[src/rtl/filter_frame_sequencer.sv]
// Raster tracker for the filter datapath: pixel coordinates, line/frame strobes,
// KxK window qualifier, per-frame filter mode and geometry error checking.
module filter_frame_sequencer #(
  parameter int WIDTH       = 640,
  parameter int HEIGHT      = 480,
  parameter int KERNEL_SIZE = 3
) (
  input  logic       VGA_CLK,
  input  logic       reset,
  input  logic       iVGA_HS,
  input  logic       iVGA_VS,
  input  logic       iVGA_BLANK_N,
  input  logic [1:0] mode_req,
  output logic [1:0] mode,
  output logic [9:0] x,
  output logic [8:0] y,
  output logic       pixel_valid,
  output logic       window_valid,
  output logic       line_start,
  output logic       frame_start,
  output logic       locked,
  output logic       line_err,
  output logic [7:0] err_count
);

  typedef enum logic [1:0] {
    ST_UNLOCKED,
    ST_VBLANK,
    ST_ACTIVE,
    ST_HBLANK
  } state_t;

  localparam logic [9:0] X_LAST = 10'(WIDTH - 1);
  localparam logic [8:0] Y_LAST = 9'(HEIGHT - 1);
  localparam logic [9:0] X_WIN  = 10'(KERNEL_SIZE - 1);
  localparam logic [8:0] Y_WIN  = 9'(KERNEL_SIZE - 1);

  state_t     r_state, w_stateNext;
  logic       r_vsD, r_blankD;
  logic [1:0] r_mode, w_modeNext;
  logic [9:0] r_x, w_xNext;
  logic [8:0] r_y, w_yNext;
  logic       r_pixelValid, w_pixelValidNext;
  logic       r_windowValid, w_windowValidNext;
  logic       r_lineStart, w_lineStartNext;
  logic       r_frameStart, w_frameStartNext;
  logic       r_locked, w_lockedNext;
  logic       r_lineErr, w_lineErrNext;
  logic [7:0] r_errCount, w_errCountNext;
  logic       w_vsFall, w_blankRise, w_blankFall;
  logic       w_err, w_errFromVs;

  assign w_vsFall    = r_vsD & ~iVGA_VS;
  assign w_blankRise = ~r_blankD & iVGA_BLANK_N;
  assign w_blankFall = r_blankD & ~iVGA_BLANK_N;

  always_ff @(posedge VGA_CLK) begin
    if (reset) begin
      r_state       <= ST_UNLOCKED;
      r_vsD         <= 1'b1;
      r_blankD      <= 1'b0;
      r_mode        <= 2'd0;
      r_x           <= 10'd0;
      r_y           <= 9'd0;
      r_pixelValid  <= 1'b0;
      r_windowValid <= 1'b0;
      r_lineStart   <= 1'b0;
      r_frameStart  <= 1'b0;
      r_locked      <= 1'b0;
      r_lineErr     <= 1'b0;
      r_errCount    <= 8'd0;
    end else begin
      r_state       <= w_stateNext;
      r_vsD         <= iVGA_VS;
      r_blankD      <= iVGA_BLANK_N;
      r_mode        <= w_modeNext;
      r_x           <= w_xNext;
      r_y           <= w_yNext;
      r_pixelValid  <= w_pixelValidNext;
      r_windowValid <= w_windowValidNext;
      r_lineStart   <= w_lineStartNext;
      r_frameStart  <= w_frameStartNext;
      r_locked      <= w_lockedNext;
      r_lineErr     <= w_lineErrNext;
      r_errCount    <= w_errCountNext;
    end
  end

  always_comb begin
    w_stateNext      = r_state;
    w_modeNext       = r_mode;
    w_xNext          = r_x;
    w_yNext          = r_y;
    w_pixelValidNext = 1'b0;
    w_lineStartNext  = 1'b0;
    w_frameStartNext = 1'b0;
    w_lockedNext     = r_locked;
    w_lineErrNext    = 1'b0;
    w_errCountNext   = r_errCount;
    w_err            = 1'b0;
    w_errFromVs      = 1'b0;

    case (r_state)
      ST_UNLOCKED: begin
        if (w_vsFall) w_stateNext = ST_VBLANK;
      end
      // A blank_rise wins over a coincident vs_fall: the frame is starting.
      ST_VBLANK: begin
        if (w_blankRise) begin
          if (!iVGA_HS) begin
            w_err = 1'b1;
          end else begin
            w_stateNext      = ST_ACTIVE;
            w_xNext          = 10'd0;
            w_yNext          = 9'd0;
            w_modeNext       = mode_req;
            w_pixelValidNext = 1'b1;
            w_frameStartNext = 1'b1;
            w_lineStartNext  = 1'b1;
          end
        end
      end
      // r_x is the index of the last pixel seen, so the line length is r_x+1.
      ST_ACTIVE: begin
        if (w_vsFall) begin
          w_err       = 1'b1;
          w_errFromVs = 1'b1;
        end else if (iVGA_BLANK_N) begin
          if (r_x == X_LAST) begin
            w_err = 1'b1;
          end else begin
            w_xNext          = r_x + 10'd1;
            w_pixelValidNext = 1'b1;
          end
        end else if (w_blankFall) begin
          if (r_x == X_LAST) w_stateNext = ST_HBLANK;
          else               w_err       = 1'b1;
        end
      end
      ST_HBLANK: begin
        if (w_vsFall) begin
          if (r_y == Y_LAST) begin
            w_stateNext  = ST_VBLANK;
            w_lockedNext = 1'b1;
          end else begin
            w_err       = 1'b1;
            w_errFromVs = 1'b1;
          end
        end else if (w_blankRise) begin
          if (!iVGA_HS || r_y >= Y_LAST) begin
            w_err = 1'b1;
          end else begin
            w_stateNext      = ST_ACTIVE;
            w_xNext          = 10'd0;
            w_yNext          = r_y + 9'd1;
            w_pixelValidNext = 1'b1;
            w_lineStartNext  = 1'b1;
          end
        end
      end
      default: w_stateNext = ST_UNLOCKED;
    endcase

    if (w_err) begin
      w_lineErrNext    = 1'b1;
      w_errCountNext   = (r_errCount == 8'hFF) ? r_errCount : r_errCount + 8'd1;
      w_lockedNext     = 1'b0;
      w_pixelValidNext = 1'b0;
      w_lineStartNext  = 1'b0;
      w_frameStartNext = 1'b0;
      w_stateNext      = w_errFromVs ? ST_VBLANK : ST_UNLOCKED;
    end

    w_windowValidNext = w_pixelValidNext && (w_xNext >= X_WIN) && (w_yNext >= Y_WIN);
  end

  assign mode         = r_mode;
  assign x            = r_x;
  assign y            = r_y;
  assign pixel_valid  = r_pixelValid;
  assign window_valid = r_windowValid;
  assign line_start   = r_lineStart;
  assign frame_start  = r_frameStart;
  assign locked       = r_locked;
  assign line_err     = r_lineErr;
  assign err_count    = r_errCount;

endmodule

[config.mk]
export PLATFORM = ihp-sg13g2
export DESIGN_NAME = filter_frame_sequencer
export DESIGN_NICKNAME = d
export VERILOG_FILES = /design/src/rtl/filter_frame_sequencer.sv
export SDC_FILE = /design/constraint.sdc
export NUM_CORES = 1
export LEC_CHECK = 0
export ABC_AREA = 1
export ABC_CLOCK_PERIOD_IN_PS = 1760
export BUFFER_PORTS_ARGS = -buffer_cell sg13g2_buf_2
export CAP_MARGIN = 0
export CORE_AREA = 20 20 114 117
export CTS_CLUSTER_DIAMETER = 60
export CTS_CLUSTER_SIZE = 4
export DETAILED_ROUTE_END_ITERATION = 10
export DIE_AREA = 0 0 134 137
export PLACE_DENSITY = 0.72
export SYNTH_ARGS = -nofsm -noshare
export SYNTH_HDL_FRONTEND = slang
export SYNTH_SLANG_ARGS = --single-unit
[constraint.sdc]
create_clock -name VGA_CLK -period 1.76 [get_ports VGA_CLK]
set_input_delay 0.264 -clock VGA_CLK [delete_from_list [all_inputs] [get_ports VGA_CLK]]
set_output_delay 0.264 -clock VGA_CLK [all_outputs]
set_load 0.005 [all_outputs]
* Word-level counts from Yosys, hierarchy flattened *
Cells that the tools add are included.

storage, ports and cells
  register bits = 39
  latch bits = 0
  memory bits (writable) = 0
  memory bits (read-only) = 0
  input port bits = 7
  output and inout port bits = 35
  logic and storage cells = 109
  memories kept = 0

operators by class
  $add $sub $neg = 3
  multipliers = 0
  divide/modulo/power cells = 0
  order comparisons = 3
  equal/unequal tests = 16
  shifts and indexed selects = 0
  mux-type cells = 55
  bitwise gates (word level) = 8
  reductions and logical operators = 11

operator list
  kind                     number
  $mux W10                 8
  $mux W9                  5
  $pmux W10 S3             1
  $mux W2                  12
  $mux W1                  23
  $ne A3 B3 Y1 const B     7
  $pmux W9 S2              1
  $ne A4 B4 Y1 const B     3
  $add A10 B1 Y10 const B  1
  $eq A10 B10 Y1 const B   1
  $ge A10 B2 Y1 const B    1
  $reduce_and A10 Y1       1
  $add A9 B1 Y9 const B    1
  $eq A9 B9 Y1 const B     1
  $ge A9 B2 Y1 const B     1
  $ge A9 B9 Y1 const B     1
  $add A8 B1 Y8 const B    1
  $eq A8 B8 Y1 const B     1
  $pmux W2 S4              1
  $pmux W1 S3              2
  $reduce_and A3 Y1        2
  $not A1 Y1               5
  $eq A2 B2 Y1 const B     2
  $pmux W1 S2              2
  other kinds (9)          12

* Depth between registers and ports, before layout *
  word-level depth = 9
  mapped depth = 15
  gate-level depth less buffers = 15

* Least setup slack after synthesis *
No wires, ideal clock.

  kind = in2reg
  start point = input port iVGA_VS
  end point = register r_windowValid, in the netlist window_valid
  library setup time = 0.118 ns
  arrival time = 1.194 ns
  data required time = 1.642 ns
  path slack = 0.448 ns
  cell stages on the path = 13
  path buffers = 0
  cells stage by stage = inv_4 -> nand2_2 -> inv_4 -> nor2_2 -> nand3_1 -> nand2_2 -> nand3_1 -> nand2_1 -> nand3_1 -> nor2_1 -> nand2_1 -> nor2_1 -> nor2_1

between the ends
  longest elaborated chain between the ends = 7
  elaborated cells between the ends (all ways) = 18
  classes of those cells = 2 x order compare; 12 x mux; 2 x bitwise; 2 x reduce/logical

RTL lines
  what                                         line      RTL
  start: declaration                           11        input logic iVGA_VS,
  $not A1 Y1 *                                 53        assign w_vsFall = r_vsD & ~iVGA_VS;
  $and A1 B1 Y1 *                              53
  $mux W10 (tied with other cells)             141       if (w_vsFall) begin
  $pmux W10 S3 or $pmux W1 S3 (tied branches)  103       case (r_state)
  $ge A10 B2 Y1 or $mux W1 (tied branches)     174, 164
  $logic_and A1 B1 Y1                          174       w_windowValidNext = w_pixelValidNext && (w_xNext >= X_WIN) && (w_yNext >= Y_WIN);
  $logic_and A1 B1 Y1 *                        174
  end signal: assignment                       80        r_windowValid <= w_windowValidNext;
  end: declaration                             44        logic r_windowValid, w_windowValidNext;

Every way passes the cells marked *; elsewhere a longest branch is shown, timed or not.
A chain may end at the register's enable or synchronous reset.

* Worst setup path in the final report *
  start point = register r_x[4], in the netlist x[4]
  end point = register r_errCount[4], in the netlist err_count[4]

between the ends
  longest elaborated chain between the ends = 7
  elaborated cells between the ends (all ways) = 8
  classes of those cells = 1 x eq/ne; 6 x mux; 1 x reduce/logical

RTL lines
  what                           line      RTL
  start: declaration             41        logic [9:0] r_x, w_xNext;
  start signal: assignment       77        r_x <= w_xNext;
  $eq A10 B10 Y1 *               129, 136
  $mux W1                        136       if (r_x == X_LAST) w_stateNext = ST_HBLANK;
  $mux W1                        135       end else if (w_blankFall) begin
  $mux W1 *                      128       end else if (iVGA_BLANK_N) begin
  $mux W1 *                      125       if (w_vsFall) begin
  $pmux W1 S3 *                  103
  $reduce_and A2 Y1 (no line) *  n/a
  end signal: assignment         85        r_errCount <= w_errCountNext;
  end: declaration               49        logic [7:0] r_errCount, w_errCountNext;

Marked as above.

==> impl_summary.txt <==
----------------------------------------------------
[Floorplan]
  Number of well-tap cells placed ... 0
  Vert. Die Dim ... 137 µm
  Chip Width ... 134 µm
  Placeable Area ... 8490 µm²
  Die area ... 18400 µm²
  Number of standard-cell rows in the floorplan ... 24
  Count of boundary I/O pins ... 42
  Starting Density ... 50.8%

[CTS]
  Root buffer cell ... sg13g2_buf_4
  Clock insertion delay at the later pin of the skew report ... 0.23 ns
  # resized after CTS ... 0
  Clock buffers created by TritonCTS ... 9
  Clock transition time at the flip-flop clock pins of the worst setup and hold paths ... 0.04 ns
  H-tree depth ... 3
  Maximum count of clock buffers along a single path ... 2
  Clock tree sinks ... 39
  TritonCTS clock tree ... done

[Critical path]
  Worst-path maximum fanout ... 8
  Startpoint type of the worst setup path ... flip-flop
  Launch point of the worst reg-to-reg path ... x[4]
  Category of the worst setup path capture point ... flip-flop
  Arrival time of data at the critical path endpoint ... 1.64 ns
  Crit Reg-Reg Endpoint ... err_count[4]
  Critical path data required time ... 1.86 ns
  Critical path type ... flip-flop to flip-flop
  Internal reg-to-reg setup slack ... 0.22 ns
  R2R cell count ... 13

[Finish]
  Post-route non-filler standard cell count ... 429
  Layout fillers ... 511
  Net count of the finished layout ... 437
  Fraction of final layout cells sized beyond drive strength 1 ... 17.0%
  Final cell area excluding filler cells ... 5130 µm²
  Area growth syn-to-layout ... 19.0%
  N_diodes ... 0
  Final core utilization ... 60.4%

[Routing]
  Vias per std cell ... 5.33
  Vias ... 2287
  DRC violation count after routing ... 0
  Number of detailed-route iterations in the first pass ... 4
  Post-DR wirelength/cell ... 19.2 µm
  Detailed router's first-iteration violation count ... 151
  Final wirelength ... 8220 µm
  Detail Route Antenna Nets ... 0

[Timing]
  Worst slew margin relative to its limit ... 82.6%
  Final critical-path required period ... 1.54 ns
  Final number of hold-violating endpoints ... 0
  Post-route setup TNS ... 0 ns
  Post-route clock period utilization ... 87.5%
  Transition at the pin with the smallest max-transition slack ... 0.436 ns
  Achievable frequency ... 0.649 GHz
  RSZ-0062 raised after global routing ... false
  Pins over their fanout limit ... 0
  Post-route clock skew ... 0.00425 ns
  Setup violators final ... 0
  Max-slew violations ... 0

[Power]
  Worst VDD drop ... 0.00458 V
  Leakage Power ... 0.222 µW
  Final Power ... 2030 µW
  Power density relative to cell area ... 395 nW/µm²

[Synth]
  Number of synthesized register bits ... 39
  Cell types with the largest area share after synthesis ... sg13g2_dfrbpq_1 44%, sg13g2_nand2_1 12%, sg13g2_nor2_1 8.1%
  Share of synthesized area occupied by flip-flops and latches ... 44.3%
  Portion of synthesized cell area occupied by the leading cell type ... 44.3%
  Post-synthesis instance total ... 333
  Post-Syn Area per Cell ... 12.9 µm²
  Post-synth top area cell ... sg13g2_dfrbpq_1
  Cell area after technology mapping ... 4310 µm²
  Number of library cell types mapped by synthesis ... 27
  Yosys warnings ... 1

[Place]
  Final Wtd Congestion ... 0.489
  Post-detail-place hpwl ... 6720 µm
  Number of I/O port buffers ... 41
  Number of placed instances, taps included ... 417
  Placed cell areas ... 4980 µm²

[GRT]
  Overflow after GRT ... 0
  Via count of the first global-routing pass ... 2297
  Maximum number of pins on one net before global-route repair ... 9
  Aggregate global-route resource usage ... 6.38%
  Initial antenna violation count ... 0
  Wire length of the first global-routing pass ... 13300 µm

[Hold path]
  Hold path startpoint ... iVGA_VS
  Worst Hold Class ... primary input to flip-flop
  Worst Hold End ... r_vsD
  Hold depth ... 3

[Outcome]
  Run status ... finished clean

[Flow run]
  Number of maximum-capacitance constraint violations ... 0

----------------------------------------------------
-- through the flow --
stage | setup WS (ns) | hold WS [ns]
6_report | 0.220 | 0.211
5_1_grt | 0.000105 | 0.205
4_1_cts | 0.191 | 0.208
3_5_place_dp | 0.129 | 0.279
3_3_place_gp | 0.189 | 0.276
2_1_floorplan | 0.448 | 0.273
-- power breakdown --
part | switching (µW) | total [µW] | internal [µW]
logic | 249 | 368 | 119
clock network | 192 | 381 | 189
registers | 22.9 | 1280 | 1260
-- layout by cell type, fill, tap and decap left out, types with 3 or more instances in the layout --
cell,n
sg13g2_nand2_1,70
sg13g2_nor2_1,48
sg13g2_inv_1,44
sg13g2_buf_2,41
sg13g2_dfrbpq_1,39
sg13g2_tiehi,39
sg13g2_o21ai_1,28
sg13g2_a21oi_1,27
sg13g2_nand3_1,16
sg13g2_buf_1,13
sg13g2_nor3_1,11
sg13g2_buf_4,9
sg13g2_nand2_2,8
sg13g2_nand4_1,7
sg13g2_nor2_2,4
sg13g2_nor2b_1,4
sg13g2_nor2b_2,3
sg13g2_and2_1,3
-- how the worst max path moves through the flow --
stage                        start      endpoint  slack (ns)
after floorplan            iVGA_VS  window_valid        0.45
after global placement     iVGA_VS  window_valid        0.19
after detailed placement   iVGA_VS  window_valid        0.13
after CTS                     x[4]  err_count[4]        0.19
after global routing      r_blankD  window_valid      0.0001
final                         x[4]  err_count[4]        0.22
-- area by class of cell --
| type | instances | area [µm²] | area share [%] |
|---|---|---|---|
| Inverter | 47 | 270 | 5.27 |
| Timing Repair Buffer | 54 | 466 | 9.09 |
| Tie cell | 39 | 283 | 5.52 |
| Clock buffer | 9 | 131 | 2.55 |
| Clock inverter | 1 | 5.44 | 0.106 |
| Sequential cell | 39 | 1910 | 37.2 |
| Multi-Input combinational cell | 240 | 2060 | 40.2 |
-- layer usage --
metal | vias up | wire (µm) | GRT usage [%] | share of wire [%]
Metal3 | 35 | 3770 | 10.4 | 46
Metal2 | 995 | 4280 | 15.7 | 52
Metal1 | 1257 | - | - | -
Metal4 | 0 | 172 | 0 | 2.1
Metal5 | - | 0 | 0 | 0
-- synth_stat cells, drive strengths merged --
cell / instances
tiehi: 1
a21o: 2
dfrbpq: 39
a21oi: 29
o21ai: 28
nand2b: 2
xnor2: 1
nand2: 78
a221oi: 1
xor2: 1
inv: 47
nor2b: 7
buf: 6
nor3: 12
nor4: 1
and2: 3
nor2: 52
nand4: 7
nand3: 16
-- registers in the layout, indices dropped and copies added (netlist names) --
| register | cells |
|---|---|
| r_blankD | 1 |
| r_vsD | 1 |
| frame_start | 1 |
| line_start | 1 |
| r_state | 2 |
| y | 9 |
| line_err | 1 |
| locked | 1 |
| mode | 2 |
| window_valid | 1 |
| pixel_valid | 1 |
| x | 10 |
| err_count | 8 |
-- repair_timing --
item | 4_1_cts | 5_1_grt
setup buffers | 0 | 2
setup endpoints to repair | 0 | 4
hold buffers | 0 | 0
-- critical path, stage by stage (launching register included) --
cell and delay, ns:
sg13g2_dfrbpq_1 0.26, sg13g2_nand2_1 0.08, sg13g2_nor2_1 0.07, sg13g2_nand2_1 0.09
sg13g2_inv_1 0.06, sg13g2_nand2_2 0.09, sg13g2_inv_2 0.06, sg13g2_nor3_1 0.04
sg13g2_o21ai_1 0.14, sg13g2_nand3_1 0.19, sg13g2_nand2_2 0.14, sg13g2_inv_2 0.08
sg13g2_nand2_1 0.04, sg13g2_a21oi_1 0.06
-- cells by family after synthesis --
kind of cell,after synthesis,synth area share [%]
AND/OR/NAND/NOR,178,34.0
AO/OA/AOI/OAI,60,13.2
buffers and inverters,53,7.66
flip-flops,39,44.3
XOR/XNOR,2,0.673
other,1,0.168
No activity file was read; power rests on OpenSTA's default activity.
